File: config.mk
export PLATFORM = asap7
export DESIGN_NAME = uart_tx_buffered_flat
export DESIGN_NICKNAME = d
export VERILOG_FILES = /design/src/rtl/uart_tx_buffered_if.sv /design/src/rtl/uart_tx_buffered.sv /design/src/flat_wrapper.sv
export SDC_FILE = /design/constraint.sdc
export NUM_CORES = 1
export LEC_CHECK = 0
export ABC_AREA = 1
export BUFFER_PORTS_ARGS = -buffer_cell BUFx4_ASAP7_75t_R
export CAP_MARGIN = 20
export CORE_MARGIN = 1
export CORE_UTILIZATION = 40
export CORNER = TC
export CTS_BUF_LIST = BUFx4_ASAP7_75t_R BUFx8_ASAP7_75t_R
export CTS_CLUSTER_DIAMETER = 20
export DETAILED_ROUTE_END_ITERATION = 10
export PLACE_DENSITY = 0.54
export SETUP_SLACK_MARGIN = 50.0
export SLEW_MARGIN = 15
export SYNTH_ARGS = -nofsm -noshare
export SYNTH_HDL_FRONTEND = slang
export SYNTH_SLANG_ARGS = --single-unit
File: constraint.sdc
# times in ps, capacitances in fF
create_clock -name clk -period 580 [get_ports clk]
set_input_delay 116 -clock clk [delete_from_list [all_inputs] [get_ports clk]]
set_output_delay 116 -clock clk [all_outputs]
set_load 1 [all_outputs]
File: src/rtl/uart_tx_buffered_if.sv
// Producer-side byte handshake for the buffered UART transmitter.
// The producer drives tx_byte/tx_start; the transmitter answers with
// registered tx_busy (almost-full) and a one-cycle overflow pulse.
interface uart_tx_buffered_if;
  logic [7:0] tx_byte;
  logic       tx_start;
  logic       tx_busy;
  logic       overflow;

  // Producer side (command response generator).
  modport master (
    output tx_byte,
    output tx_start,
    input  tx_busy,
    input  overflow
  );

  // Transmitter side.
  modport slave (
    input  tx_byte,
    input  tx_start,
    output tx_busy,
    output overflow
  );
endinterface

File: src/rtl/uart_tx_buffered.sv
// Buffered 8N1 UART transmitter: byte FIFO in front of a bit serialiser.
// Latency: write at edge E into an idle block -> pop at E+1 -> start bit driven after E+2.
// Backpressure: registered tx_busy when count >= DEPTH-1; writes to a full FIFO are dropped with an overflow pulse.
module uart_tx_buffered #(
  parameter int CLKS_PER_BIT = 104,
  parameter int FIFO_AW      = 4
) (
  input  logic                clk,
  input  logic                rst,
  uart_tx_buffered_if.slave   bus,
  output logic                uart_txd,
  output logic                idle
);

  localparam int DEPTH       = 1 << FIFO_AW;
  localparam int DEPTH_M1    = DEPTH - 1;
  localparam int BW          = (CLKS_PER_BIT > 1) ? $clog2(CLKS_PER_BIT) : 1;
  localparam int BAUD_LAST_I = CLKS_PER_BIT - 1;

  localparam logic [FIFO_AW:0] CNT_FULL  = DEPTH[FIFO_AW:0];
  localparam logic [FIFO_AW:0] CNT_AFULL = DEPTH_M1[FIFO_AW:0];
  localparam logic [BW-1:0]    BAUD_LAST = BAUD_LAST_I[BW-1:0];

  typedef enum logic [1:0] {
    S_IDLE  = 2'd0,
    S_START = 2'd1,
    S_DATA  = 2'd2,
    S_STOP  = 2'd3
  } state_t;

  // FIFO storage and bookkeeping
  logic [7:0]         mem [DEPTH];
  logic [FIFO_AW-1:0] wr_ptr;
  logic [FIFO_AW-1:0] rd_ptr;
  logic [FIFO_AW:0]   count;
  logic [FIFO_AW:0]   count_nxt;
  logic               wr_en;
  logic               pop;

  // Serialiser state
  state_t       state;
  state_t       state_nxt;
  logic [BW-1:0] baud_cnt;
  logic [BW-1:0] baud_nxt;
  logic [2:0]   bit_idx;
  logic [2:0]   bit_idx_nxt;
  logic [7:0]   shreg;
  logic [7:0]   shreg_nxt;
  logic         txd_nxt;
  logic         baud_last;

  // Space is judged on the pre-edge count only, so a pop in the same
  // cycle never makes room for a write to a full FIFO.
  assign wr_en     = bus.tx_start && (count != CNT_FULL);
  assign baud_last = (baud_cnt == BAUD_LAST);

  // Next-state, pop request and shift-register update for the serialiser.
  always_comb begin
    state_nxt   = state;
    baud_nxt    = baud_cnt;
    bit_idx_nxt = bit_idx;
    shreg_nxt   = shreg;
    pop         = 1'b0;
    case (state)
      S_IDLE: begin
        baud_nxt = '0;
        if (count != '0) begin
          pop       = 1'b1;
          shreg_nxt = mem[rd_ptr];
          state_nxt = S_START;
        end
      end
      S_START: begin
        if (baud_last) begin
          baud_nxt    = '0;
          bit_idx_nxt = 3'd0;
          state_nxt   = S_DATA;
        end else begin
          baud_nxt = baud_cnt + BW'(1);
        end
      end
      S_DATA: begin
        if (baud_last) begin
          baud_nxt    = '0;
          shreg_nxt   = {1'b0, shreg[7:1]};
          bit_idx_nxt = bit_idx + 3'd1;
          if (bit_idx == 3'd7) begin
            state_nxt = S_STOP;
          end
        end else begin
          baud_nxt = baud_cnt + BW'(1);
        end
      end
      S_STOP: begin
        if (baud_last) begin
          baud_nxt  = '0;
          state_nxt = S_IDLE;
        end else begin
          baud_nxt = baud_cnt + BW'(1);
        end
      end
      default: begin
        state_nxt = S_IDLE;
        baud_nxt  = '0;
      end
    endcase
  end

  // Line level is a function of the current (pre-edge) state; registering
  // it puts the line one cycle behind the state machine.
  always_comb begin
    txd_nxt = 1'b1;
    case (state)
      S_START: txd_nxt = 1'b0;
      S_DATA:  txd_nxt = shreg[0];
      default: txd_nxt = 1'b1;
    endcase
  end

  // Occupancy after this edge; simultaneous write and pop cancel out.
  always_comb begin
    count_nxt = count;
    case ({wr_en, pop})
      2'b10:   count_nxt = count + (FIFO_AW + 1)'(1);
      2'b01:   count_nxt = count - (FIFO_AW + 1)'(1);
      default: count_nxt = count;
    endcase
  end

  // FIFO data array; contents need no reset since count gates every read.
  always_ff @(posedge clk) begin
    if (wr_en) begin
      mem[wr_ptr] <= bus.tx_byte;
    end
  end

  // FIFO pointers and occupancy.
  always_ff @(posedge clk) begin
    if (rst) begin
      wr_ptr <= '0;
      rd_ptr <= '0;
      count  <= '0;
    end else begin
      if (wr_en) begin
        wr_ptr <= wr_ptr + FIFO_AW'(1);
      end
      if (pop) begin
        rd_ptr <= rd_ptr + FIFO_AW'(1);
      end
      count <= count_nxt;
    end
  end

  // Serialiser state register; reset abandons any frame in flight.
  always_ff @(posedge clk) begin
    if (rst) begin
      state    <= S_IDLE;
      baud_cnt <= '0;
      bit_idx  <= 3'd0;
      shreg    <= 8'h00;
    end else begin
      state    <= state_nxt;
      baud_cnt <= baud_nxt;
      bit_idx  <= bit_idx_nxt;
      shreg    <= shreg_nxt;
    end
  end

  // Registered outputs: line, flow control, idle status and drop pulse.
  always_ff @(posedge clk) begin
    if (rst) begin
      uart_txd     <= 1'b1;
      bus.tx_busy  <= 1'b0;
      bus.overflow <= 1'b0;
      idle         <= 1'b1;
    end else begin
      uart_txd     <= txd_nxt;
      bus.tx_busy  <= (count_nxt >= CNT_AFULL);
      bus.overflow <= bus.tx_start && (count == CNT_FULL);
      idle         <= (count_nxt == '0) && (state_nxt == S_IDLE);
    end
  end

endmodule

File: src/flat_wrapper.sv
// flat-port wrapper written by rule: the top's interface ports become plain ports
module uart_tx_buffered_flat 
#(
  parameter int CLKS_PER_BIT = 104,
  parameter int FIFO_AW      = 4
)
  (clk, rst, uart_txd, idle, bus_tx_byte, bus_tx_start, bus_tx_busy, bus_overflow);
  uart_tx_buffered_if bus_i ();
  input  logic clk;
  input  logic rst;
  output logic uart_txd;
  output logic idle;
  input wire logic [$bits(bus_i.tx_byte)-1:0] bus_tx_byte;
  input wire logic [$bits(bus_i.tx_start)-1:0] bus_tx_start;
  output wire logic [$bits(bus_i.tx_busy)-1:0] bus_tx_busy;
  output wire logic [$bits(bus_i.overflow)-1:0] bus_overflow;
  assign bus_i.tx_byte = bus_tx_byte;
  assign bus_i.tx_start = bus_tx_start;
  assign bus_tx_busy = bus_i.tx_busy;
  assign bus_overflow = bus_i.overflow;
  uart_tx_buffered #(.CLKS_PER_BIT(CLKS_PER_BIT), .FIFO_AW(FIFO_AW)) u_core (.clk(clk), .rst(rst), .bus(bus_i), .uart_txd(uart_txd), .idle(idle));
endmodule
## Yosys cells after proc, flatten, opt, wreduce, memory -nomap -nowiden

Memories as Yosys holds them, arrays and structs flattened. A register that Yosys moved wholly into a read port is not among the register bits.
Index checks and enable logic that the tools add are counted.

| storage, ports and cells | value |
|---|---|
| flip-flop bits (word level) | 37 |
| bits in writable memories | 128 |
| bits of input ports | 11 |
| word-level logic and storage cells | 65 |
| memories | 1 |

Memories:

| memory | words | width | rd ports | clocked after memory_dff | write ports | line | RTL |
|---|---|---|---|---|---|---|---|
| u_core.mem | 16 | 8 | 1 | 1 | 1 | uart_tx_buffered.sv:32 | `logic [7:0] mem [DEPTH];` |

| operators by class | value |
|---|---|
| add/sub/neg operators | 6 |
| order comparisons | 1 |
| equality and inequality tests | 12 |
| mux-type cells | 22 |
| reductions and logical operators | 12 |

Operators with widths:

| operator | count |
|---|---|
| 2-to-1 mux 8 bit | 2 |
| one-hot mux 8 bit (2 select lines) | 1 |
| one-hot mux 7 bit (2 select lines) | 1 |
| 2-to-1 mux 2 bit | 5 |
| one-hot mux 5 bit (2 select lines) | 1 |
| adder 4 x 1 -> 4 bit (second input constant) | 2 |
| 2-to-1 mux 4 bit | 2 |
| one-hot mux 2 bit (4 select lines) | 1 |
| adder 7 x 1 -> 7 bit (second input constant) | 1 |
| == test 7 bit (second input constant) | 1 |
| 2-to-1 mux 7 bit | 1 |
| == test 2 bit (second input constant) | 3 |
| 2-to-1 mux 3 bit | 2 |
| inequality test 2 x 1 -> 1 bit (second input constant) | 3 |
| one-hot mux 3 bit (2 select lines) | 1 |
| AND reduction 3 bit | 2 |
| adder 5 x 1 -> 5 bit (second input constant) | 1 |
| == test 5 bit (second input constant) | 1 |
| >= comparator 5 x 4 -> 1 bit (second input constant) | 1 |
| logical NOT 5 bit | 1 |
| inequality test 5 bit (second input constant) | 1 |
| nonzero test 5 bit | 1 |
| subtractor 5 x 1 -> 5 bit (second input constant) | 1 |
| == test 2 x 1 -> 1 bit (second input constant) | 2 |
| other kinds (8) | 15 |

## Longest topological paths before layout

Gate-level depths: netlist (run 1).

| depth | value |
|---|---|
| word-level depth | 7 |
| mapped depth | 15 |

## Worst setup path after synthesis (run 1)

Ideal clock, no wire load.

| path | value |
|---|---|
| path type | input to register |
| start | input port bus_tx_start |
| end | register u_core.idle |
| arrival time | 422.1 ps |
| data required time | 559.1 ps |
| path slack | 137.0 ps |
| cell stages on the path | 14 |
| buffers on the path | 0 |
| cell sequence | INVx1 > AOI21x1 > NOR2x1 > FAx1 > INVx1 > FAx1 > XOR2x2 > INVx1 > NOR3x1 > NOR2x1 > NAND2x1 > NOR2x1 > NAND2x1 > OAI21x1 |

| between the ends | value |
|---|---|
| cells in the longest elaborated chain, start to end | 5 |

RTL lines:

| what | line | RTL |
|---|---|---|
| start, declared | flat_wrapper.sv:14 | `input wire logic [$bits(bus_i.tx_start)-1:0] bus_tx_start;` |
| logical AND 1 bit (*) | uart_tx_buffered.sv:54 | `assign wr_en = bus.tx_start && (count != CNT_FULL);` |
| == test 2 x 1 -> 1 bit or == test 2 bit (tied branches) | uart_tx_buffered.sv:123 | `case ({wr_en, pop})` |
| one-hot mux 5 bit (2 select lines) (*) | uart_tx_buffered.sv:123 |  |
| logical NOT 5 bit (*) | uart_tx_buffered.sv:180 | `idle <= (count_nxt == '0) && (state_nxt == S_IDLE);` |
| logical AND 1 bit (*) | uart_tx_buffered.sv:180 |  |
| end signal, assigned | uart_tx_buffered.sv:180 |  |
| end, declared | uart_tx_buffered.sv:12 | `output logic idle` |

Every way passes the cells marked *; elsewhere a longest branch is shown, timed or not.
A chain may end at the register's enable or synchronous reset.

## Worst setup path after layout (run 1)

| path | value |
|---|---|
| start | register u_core.count[2] |
| end | register u_core.idle |

| between the ends | value |
|---|---|
| cells in the longest elaborated chain, start to end | 7 |

RTL lines:

| what | line | RTL |
|---|---|---|
| start, declared | uart_tx_buffered.sv:35 | `logic [FIFO_AW:0] count;` |
| start signal, assigned | uart_tx_buffered.sv:150 | `count <= count_nxt;` |
| nonzero test 5 bit | uart_tx_buffered.sv:67 | `if (count != '0) begin` |
| 2-to-1 mux 1 bit | uart_tx_buffered.sv:67 |  |
| 2-to-1 mux 1 bit | uart_tx_buffered.sv:64 | `case (state)` |
| == test 2 x 1 -> 1 bit or == test 2 bit (tied branches) | uart_tx_buffered.sv:123 |  |
| one-hot mux 5 bit (2 select lines) | uart_tx_buffered.sv:123 |  |
| logical NOT 5 bit | uart_tx_buffered.sv:180 |  |
| logical AND 1 bit (*) | uart_tx_buffered.sv:180 |  |

Marked as above.

==> results of run 1 <==
## layout make-up
cell class	instances	share of cell area, %
clock buffers	17	2.38
clock inverters	14	1.51
inverters	53	1.92
multi-input cells	621	49.3
flip-flops and latches	169	40.4
well taps	124	2.96
repair buffers	19	1.53
## flip-flops by register name (all words and copies together), names as in the netlist, named ones only
name and cells:
u_core.mem 128, u_core.shreg 8, u_core.baud_cnt 7, u_core.count 5, u_core.rd_ptr 4, u_core.wr_ptr 4
u_core.bit_idx 3, u_core.state 2, u_core.bus.overflow 1, u_core.bus.tx_busy 1, u_core.idle 1, u_core.uart_txd 1
## synth_stat cells (all sizes together)
master | n | area, µm²
NOR2 | 42 | 3.73
XNOR2 | 2 | 0.321
NAND3 | 5 | 0.802
INV | 53 | 2.33
OAI21 | 29 | 3.38
NAND2 | 183 | 16.3
DFFHQN | 169 | 49.3
AO21 | 136 | 11.9
FA | 2 | 0.408
OA211 | 3 | 0.350
OA22 | 1 | 0.146
AND2 | 8 | 0.700
NOR3 | 4 | 0.642
AOI21 | 24 | 2.80
OAI22 | 1 | 0.146
AOI211 | 1 | 0.175
OA21 | 135 | 13.8
BUF | 54 | 5.02
OR2 | 2 | 0.175
AND3 | 35 | 3.41
AND4 | 1 | 0.117
XOR2 | 4 | 0.642
OR3 | 3 | 0.262
## worst paths after layout
| path | start | endpoint | slack, ps |
|---|---|---|---|
| setup reg to reg | u_core.count[2] | u_core.idle | 131 |
| hold / removal | u_core.baud_cnt[6] | u_core.baud_cnt[6] | 60 |
| hold reg to reg | u_core.baud_cnt[6] | u_core.baud_cnt[6] | 60 |
| setup / recovery | u_core.count[2] | u_core.idle | 131 |
## cell families (layout without fill, tap and decap cells)
kind of cell / after synthesis / after routing / synth area share [%]
AOI/OAI and AO/OA: 330 / 330 / 28.0
and+or+nand+nor: 283 / 283 / 22.4
buffers and inverters: 107 / 103 / 6.29
adders and majority gates: 2 / 2 / 0.349
DFF: 169 / 169 / 42.2
xor gates and xnor gates: 6 / 6 / 0.824
## report_power, final
part	internal (mW)	total (mW)	switching (mW)	leakage [nW]
Sequential	0.456	0.501	0.0454	37.0
Combinational	0.250	0.541	0.291	67.6
Clock	0.110	0.252	0.142	5.71
## worst max-delay path, stage by stage, from the launching register on
cell and delay (ps):
DFFHQNx1 69, NAND2x2 27, NOR2x2 18, AOI21x1 54, NOR2x1 46, FAx1 32
INVx1 26, FAx1 30, XOR2x2 35, INVx1 12, NOR3x1 16, NOR2x1 17
NAND2x1 15, NOR2x1 13, NAND2x1 11, OAI21x1 12
## metrics by stage
stage          power, mW  setup WS (ps)  hold slack [ps]  cells  area, µm²
2_1_floorplan       1.00            137             57.4    897        117
3_3_place_gp        1.05           95.3             58.8    986        117
3_5_place_dp        1.06           89.0             60.0    986        117
4_1_cts             1.30            129             59.9   1017        122
5_1_grt             1.34            110             57.6   1017        122
6_report            1.29            131             59.9   1017        122
## per-layer routing
layer	track usage, %	vias to the layer above	share of wire, %
M1	-	2943	-
M2	18.3	4160	42
M3	17.1	229	52
M4	1.71	19	4.6
M5	1.37	0	1.1
M6	0	0	0
M7	0	-	0
==> impl_metrics.csv, run 1 <==
group,metric,value,unit
die,die_h,19.1,µm
clock_tree,root_buffer,"BUFx4",
global_routing,grt_use_total,7.97,%
sta,fin_crit,449,ps
power_and_ir_drop,p_leak,110,nW
power_and_ir_drop,peakVddDrop,3080,µV
setup_path,critPathMaxFanout,10,
detailed_routing,wirelength,2.32,mm
detailed_routing,viasPerCell,7.23,
global_routing,grt_pass1_vias,6847,
die,dieWidth,19.1,µm
setup_path,worstSetupEndpointType,"flip-flop",
setup_path,ff2ff_path_depth,15,
min_path,worstHoldPathCells,1,
die,core_area,285,µm²
detailed_routing,drc,0,
clock_tree,cts_hold_buffers,0,
global_routing,grt_max_degree,70,
die,fp-row-count,62,
detailed_routing,avgRoutedWirePerCell,2.28,µm
detailed_routing,dr_wl_m3,1.21,mm
synth,yosys_warnings,1,
clock_tree,clk_pin_slew,20,ps
layout,drive_above_1_share,24.4,%
sta,setup_viol,0,
placed_design,place_hpwl,1.48,mm
sta,finalHoldViolations,0,
sta,relSlewSlack,31.7,%
global_routing,globalRoute.totalOverflow,0,
die,initial_core_util,41.0,%
detailed_routing,first_pass_iters,3,
clock_tree,clock_latency,81,ps
setup_path,critical_path_class,"flip-flop to flip-flop",
global_routing,grt_pass1_wl,3.63,mm
clock_tree,cts.htree.levels,4,
run_status,status,"finished clean",
synth,netlist_instances,897,
sta,worstMarginPinSlew,219,ps
sta,min_period_over_period,77.4,%
layout,seqCellArea,49.3,µm²
sta,rsz0062_at_grt,"false",
detailed_routing,dr.first_iter.drc_count,177,
layout,fillers,1364,
detailed_routing,dr_total_vias,7351,
synth,yosysSeqAreaShare,42.2,%
layout,fin_util,42.9,%
placed_design,port_buffers,14,
synth,synth_seq_cells,169,
job,drv_cap,0,
layout,nNetsFinal,894,
sta,setup-tns-final,0,ps
setup_path,cp.required,649,ps
detailed_routing,wl_m2,979,µm
die,die-area,364,µm²
layout,final_common_cell,"NAND2x1",
synth,synth.distinct_cells,30,
layout,final_cell_mix,"178 x NAND2x1, 168 x DFFHQNx1, 136 x AO21x1",
synth,synth.avg_cell_area,0.130,µm²
layout,antenna_cells,0,
layout,area_growth,4.48,%
power_and_ir_drop,power.density,10600,mW/mm²
detailed_routing,ant_nets,0,
detailed_routing,m4WireLength,106,µm
clock_tree,cts_resized,0,
placed_design,gp_congestion,0.538,
clock_tree,cts_buffers,17,
sta,fmax,2.23,GHz
setup_path,arrival,518,ps
synth,netlist_area,117,µm²
die,pin_count,15,
sta,drv_slew,0,
clock_tree,cts_sinks,169,
layout,multi_input_area,60.2,µm²
clock_tree,clockBufferDepth,2,
sta,clock_skew,6.35,ps
clock_tree,postCtsSetupBuffers,0,
clock_tree,cts_tree,"built",
synth,syn-num-nets,910,
setup_path,start_kind,"flip-flop",
min_path,hold_class,"flip-flop to flip-flop",
No activity file was read; power rests on OpenSTA's default activity.
==> run 2, diff against run 1 <==
==> constraint.sdc (replaced) <==
# times in ps, capacitances in fF
create_clock -name clk -period 470 [get_ports clk]
set_input_delay 94 -clock clk [delete_from_list [all_inputs] [get_ports clk]]
set_output_delay 94 -clock clk [all_outputs]
set_load 1 [all_outputs]
==> run 2 against run 1 <==
Non-clock buffer count increased by 5. Critical endpoint unchanged. Largest power group unchanged. Wire length increased by 0.22%. Power increased by 25%. Clock-buffer cell count unchanged. Largest cell class unchanged.
==> impl_metrics.csv, run 2 (same netlist as run 1, synthesis figures left out) <==
group,metric,value,unit
die,die-area,364,µm²
sta,rsz0062_at_grt,"false",
layout,nNetsFinal,899,
layout,regMostFlops,"u_core.mem",
detailed_routing,first_pass_iters,4,
layout,largest_reg_flops,128,
layout,final_common_cell,"NAND2x1",
sta,drv_slew,0,
sta,hold_slack,42.3,ps
sta,setup_viol,0,
detailed_routing,drc,0,
layout,fillers,1389,
min_path,hold_class,"input port to flip-flop",
setup_path,cp.required,539,ps
layout,area_growth,5.88,%
clock_tree,cts_resized,0,
die,pin_count,15,
detailed_routing,viasPerCell,7.18,
setup_path,arrival,454,ps
global_routing,grt_use_total,8.04,%
power_and_ir_drop,p_leak,111,nW
sta,worstMarginPinSlew,205,ps
power_and_ir_drop,peakVddDrop,4270,µV
power_and_ir_drop,finalPower,1.62,mW
setup_path,critPathMaxFanout,4,
placed_design,placed_cell_area,118,µm²
die,die_h,19.1,µm
layout,fin_area,124,µm²
layout,reg_top3,"u_core.mem (128), u_core.shreg (8), u_core.baud_cnt (7)",
global_routing,grt_max_degree,70,
power_and_ir_drop,power.density,13100,mW/mm²
placed_design,place_ws,43.8,ps
placed_design,gp_congestion,0.557,
layout,drive_above_1_share,25.0,%
setup_path,startpoint,"u_core.count[3]",
detailed_routing,wirelength,2.33,mm
die,dieWidth,19.1,µm
layout,fin_util,43.4,%
clock_tree,cts.htree.levels,4,
clock_tree,clock_latency,82,ps
sta,clock_skew,6.51,ps
global_routing,grt_pass1_wl,3.67,mm
setup_path,start_kind,"flip-flop",
die,fp-row-count,62,
setup_path,critical_path_class,"flip-flop to flip-flop",
placed_design,port_buffers,14,
placed_design,place_hpwl,1.48,mm
clock_tree,clockBufferDepth,2,
job,drv_cap,0,
detailed_routing,dr_total_vias,7347,
detailed_routing,dr_wl_m3,1.18,mm
sta,finalHoldViolations,0,
clock_tree,cts_sinks,169,
global_routing,globalRoute.totalOverflow,0,
placed_design,dpl.cell_count,988,
clock_tree,root_buffer,"BUFx4",
clock_tree,cts_tree,"built",
detailed_routing,avgRoutedWirePerCell,2.27,µm
clock_tree,clk_pin_slew,20,ps
sta,min_period_over_period,81.8,%
global_routing,grt_pass1_vias,6875,
setup_path,path_cells,"AND2x2 -> NAND2x1 -> OAI21x1 -> NOR2x1 -> FAx1 -> INVx1 -> FAx1 -> XOR2x2 -> INVx2 -> NOR3x1 -> NOR2x1 -> NAND2x1 -> NOR2x1 -> NAND2x1 -> OAI21x1",
layout,stdcell_count,1023,
setup_path,cpPeakStageDelay,72,ps
min_path,min_from,"bus_tx_start",
run_status,status,"finished clean",
detailed_routing,m4WireLength,87,µm
detailed_routing,ant_nets,0,
sta,postLayoutSetupSlackWorst,85.6,ps
setup_path,cp_slowest_cell,"DFFHQNx1",
detailed_routing,dr.first_iter.drc_count,117,
layout,antenna_cells,0,
sta,setup-tns-final,0,ps
sta,fmax,2.60,GHz
setup_path,r2r-start,"u_core.count[3]",
detailed_routing,wl_m2,1.02,mm
die,core_area,285,µm²
sta,fin_crit,384,ps
sta,relSlewSlack,36.0,%
die,initial_core_util,41.0,%
layout,final_cell_mix,"178 x NAND2x1, 168 x DFFHQNx1, 136 x AO21x1",
clock_tree,cts_buffers,17,
setup_path,worstSetupEndpointType,"flip-flop",
setup_path,r2r_slack,86,ps
run 2: changes by cell type in the layout (fill, tap and decap cells not counted):
cell / before / now
CKINVDCx6p67: 0 / 1
INVx6: 4 / 1
CKINVDCx10: 0 / 1
INVx2: 3 / 5
CKINVDCx5p33: 2 / 5
INVx4: 4 / 3
INVx1: 51 / 50
BUFx3: 5 / 10
INVx5: 1 / 0
run 2: final cells by class:
class / count / area, µm² / area share (%)
flip-flops and latches: 169 / 49.3 / 39.9
multi-input cells: 621 / 60.2 / 48.7
clock inverters: 15 / 3.02 / 2.44
repair buffers: 24 / 2.30 / 1.86
inverters: 53 / 2.36 / 1.91
well taps: 124 / 3.62 / 2.92
clock buffers: 17 / 2.90 / 2.35
run 2: path summary, 6_finish.rpt:
check,end,depth (start not counted)
worst max-delay path,u_core.idle,15
worst min-delay path,u_core.bus.overflow,2
worst max register to register,u_core.idle,15
worst min register to register,u_core.baud_cnt[6],1
run 2: power by group:
group | switching, mW | leakage (nW) | internal (mW)
Combinational | 0.363 | 68.2 | 0.316
Clock | 0.184 | 5.93 | 0.139
Sequential | 0.0550 | 37.0 | 0.562
Total | 0.601 | 111 | 1.02
run 2: metal layers:
metal	GRT usage, %	up-vias	part of all wire, %
M2	19.0	4182	44
M7	0	-	0
M4	1.57	24	3.7
M3	16.7	187	51
M6	0	0	0
M5	1.65	0	1.3
M1	-	2954	-
run 2: critical path, delay by kind of cell (launching register included):
kind | cells | cell delay [ps]
AND/OR/NAND/NOR | 8 | 137
AO/OA/AOI/OAI | 2 | 35
XOR/XNOR | 1 | 37
buffers and inverters | 2 | 36
flip-flops | 1 | 72
adder cells (fa/ha/maj) | 2 | 55
run 2: what timing repair did:
action | in CTS | in global routing
endpoints found under the setup margin | 1 | 2
pin swaps | 1 | 1
setup buffers | 1 | 2
gates cloned | 0 | 0
hold buffers | 0 | 0
==> run 3, diff against run 2 <==
==> constraint.sdc (replaced) <==
# times in ps, capacitances in fF
create_clock -name clk -period 390 [get_ports clk]
set_input_delay 78 -clock clk [delete_from_list [all_inputs] [get_ports clk]]
set_output_delay 78 -clock clk [all_outputs]
set_load 1 [all_outputs]
==> run 3 against run 2 <==
Hold slack worse by 16 ps. Power is 22% higher. Wire length is 1.3% higher. Clock power is 14% higher. Clock skew is 0.31 ps lower. First-iteration DRC count is 0.85% higher. Largest cell class unchanged. Non-clock buffer count is 16 higher. Via count is 3.0% higher. Cell count is 1.7% higher. Register-to-register slack worse by 60 ps. Sequential share of layout area is 0.089 points lower.
==> impl_metrics.csv, run 3 (same netlist as run 1, synthesis figures left out) <==
group,metric,value,unit
run_status,status,"finished clean",
placed_design,port_buffers,14,
clock_tree,clk_pin_slew,20,ps
die,fp-row-count,62,
layout,antenna_cells,0,
sta,fin_crit,364,ps
power_and_ir_drop,combPwrFrac,43.5,%
global_routing,grt_use_total,7.97,%
clock_tree,clockBufferDepth,2,
global_routing,grt_pass1_vias,6920,
setup_path,cp_num_buf_inv,2,
layout,regMostFlops,"u_core.mem",
power_and_ir_drop,clkPwrFrac,18.6,%
detailed_routing,dr_total_vias,7569,
power_and_ir_drop,p_leak,114,nW
clock_tree,cts_sinks,169,
die,die-area,364,µm²
layout,area_growth,6.12,%
min_path,worstHoldPathCells,2,
sta,setup_viol,0,
sta,finalHoldViolations,0,
power_and_ir_drop,power.density,15900,mW/mm²
global_routing,grt_pass1_wl,3.64,mm
placed_design,placed_cell_area,119,µm²
layout,drive_above_1_share,26.5,%
sta,clock_skew,6.20,ps
layout,seqCellArea,49.3,µm²
setup_path,arrival,434,ps
layout,fin_area,124,µm²
layout,final_cell_mix,"178 x NAND2x1, 168 x DFFHQNx1, 136 x AO21x1",
setup_path,cpPeakStageDelay,68,ps
clock_tree,cts_hold_buffers,0,
power_and_ir_drop,swShare,35.9,%
clock_tree,cts.htree.levels,4,
layout,fillers,1348,
die,dieWidth,19.1,µm
power_and_ir_drop,p_sw,0.708,mW
clock_tree,cts_buffers,17,
sta,postLayoutSetupSlackWorst,25.7,ps
die,core_area,285,µm²
detailed_routing,viasPerCell,7.28,
detailed_routing,wl_m2,980,µm
sta,min_period_over_period,93.4,%
layout,multi_input_area,60.5,µm²
sta,worstMarginPinSlew,168,ps
die,pin_count,15,
sta,setup-tns-final,0,ps
power_and_ir_drop,power.internal,1.26,mW
setup_path,critical_path_class,"flip-flop to flip-flop",
global_routing,globalRoute.totalOverflow,0,
power_and_ir_drop,peakVddDrop,3820,µV
sta,fmax,2.74,GHz
setup_path,worstSetupEndpointType,"flip-flop",
sta,drv_slew,0,
layout,reg_top3,"u_core.mem (128), u_core.shreg (8), u_core.baud_cnt (7)",
setup_path,cp_slowest_cell,"DFFHQNx1",
global_routing,grt_max_degree,60,
placed_design,place_ws,8.48,ps
setup_path,crit_family,"simple AND/OR/NAND/NOR gates",
placed_design,place_hpwl,1.50,mm
clock_tree,clock_latency,81,ps
die,initial_core_util,41.0,%
detailed_routing,highest_layer,"M5",
detailed_routing,wirelength,2.36,mm
sta,relSlewSlack,47.5,%
detailed_routing,first_pass_iters,4,
detailed_routing,ant_nets,0,
layout,nNetsFinal,917,
sta,rsz0062_at_grt,"true",
clock_tree,root_buffer,"BUFx4",
detailed_routing,avgRoutedWirePerCell,2.26,µm
setup_path,cp.required,460,ps
setup_path,start_kind,"flip-flop",
layout,largest_reg_flops,128,
min_path,hold_class,"input port to flip-flop",
clock_tree,cts_tree,"built",
setup_path,cp_common_cell,"NOR2x1",
power_and_ir_drop,seqPwrFrac,37.9,%
placed_design,gp_congestion,0.556,
die,die_h,19.1,µm
setup_path,cp.depth,15,
layout,final_common_cell,"NAND2x1",
setup_path,path_cells,"AND2x2 -> NAND2x2 -> OAI21x1 -> NOR2x1 -> FAx1 -> INVx1 -> FAx1 -> XOR2x2 -> INVx2 -> NOR3x1 -> NOR2x1 -> NAND2x1 -> NOR2x1 -> NAND2x1 -> OAI21x1",
setup_path,critPathMaxFanout,3,
detailed_routing,m4WireLength,135,µm
detailed_routing,dr.first_iter.drc_count,118,
job,drv_cap,0,
setup_path,ff2ff_path_depth,15,
detailed_routing,dr_wl_m3,1.21,mm
detailed_routing,drc,0,
## run 3: changes by cell type in the layout (fill, tap and decap cells not counted), moves of 2 or more
| cell | delta |
|---|---|
| INVx4 | +2 |
| CKINVDCx5p33 | -5 |
| BUFx3 | +13 |
| BUFx4 | +3 |
| BUFx6f | +2 |
| NAND2x2 | +2 |
## run 3: power groups by stage
stage	clock network [mW]	registers (mW)	logic, mW
finish	0.368	0.748	0.857
global route	0.388	0.753	0.901
CTS	0.374	0.749	0.857
detailed placement	0	0.770	0.827
global placement	0	0.768	0.821
floorplan	0	0.755	0.742
## run 3: metal layers
layer | global-route usage (%) | up-vias
M1 | - | 2991
M2 | 18.4 | 4271
M3 | 16.9 | 289
M4 | 1.77 | 18
M5 | 1.37 | 0
M6 | 0 | 0
M7 | 0 | -
## run 3: final cells by class
cell class,instances,area share [%]
Clock buffer,21,2.73
Tap cell,124,2.92
Clock inverter,10,0.706
Timing Repair Buffer,40,3.18
Sequential cell,169,39.8
Multi-Input combinational cell,623,48.8
Inverter,53,1.91
## run 3: timing repair
item / 4_1_cts / 5_1_grt
pin swaps: 11 / 2
setup buffers: 9 / 1
setup endpoints to repair: 20 / 21
gates resized for setup: 1 / 2
cloned: 0 / 2
## run 3: final timing paths
path,start,end,slack [ps]
worst min-delay path,bus_tx_start,u_core.bus.overflow,26
worst max-delay path,u_core.count[2],u_core.idle,26
worst max register to register,u_core.count[2],u_core.idle,26
worst min register to register,u_core.baud_cnt[6],u_core.baud_cnt[6],59
## run 3: per-stage QoR
step	hold WS, ps	cells	util [%]	power, mW
2_1_floorplan	57.4	897	-	1.50
3_3_place_gp	59.2	997	41.6	1.59
3_5_place_dp	60.0	997	41.6	1.60
4_1_cts	23.6	1037	43.4	1.98
5_1_grt	21.3	1040	43.5	2.04
6_report	26.3	1040	43.5	1.97
## run 3: worst register-to-register path: stages, from the launching register on
cell	delay (ps)
DFFHQNx1	68
AND2x2	32
NAND2x2	11
OAI21x1	18
NOR2x1	20
FAx1	26
INVx1	23
FAx1	29
XOR2x2	36
INVx2	10
NOR3x1	15
NOR2x1	17
NAND2x1	14
NOR2x1	14
NAND2x1	11
OAI21x1	12
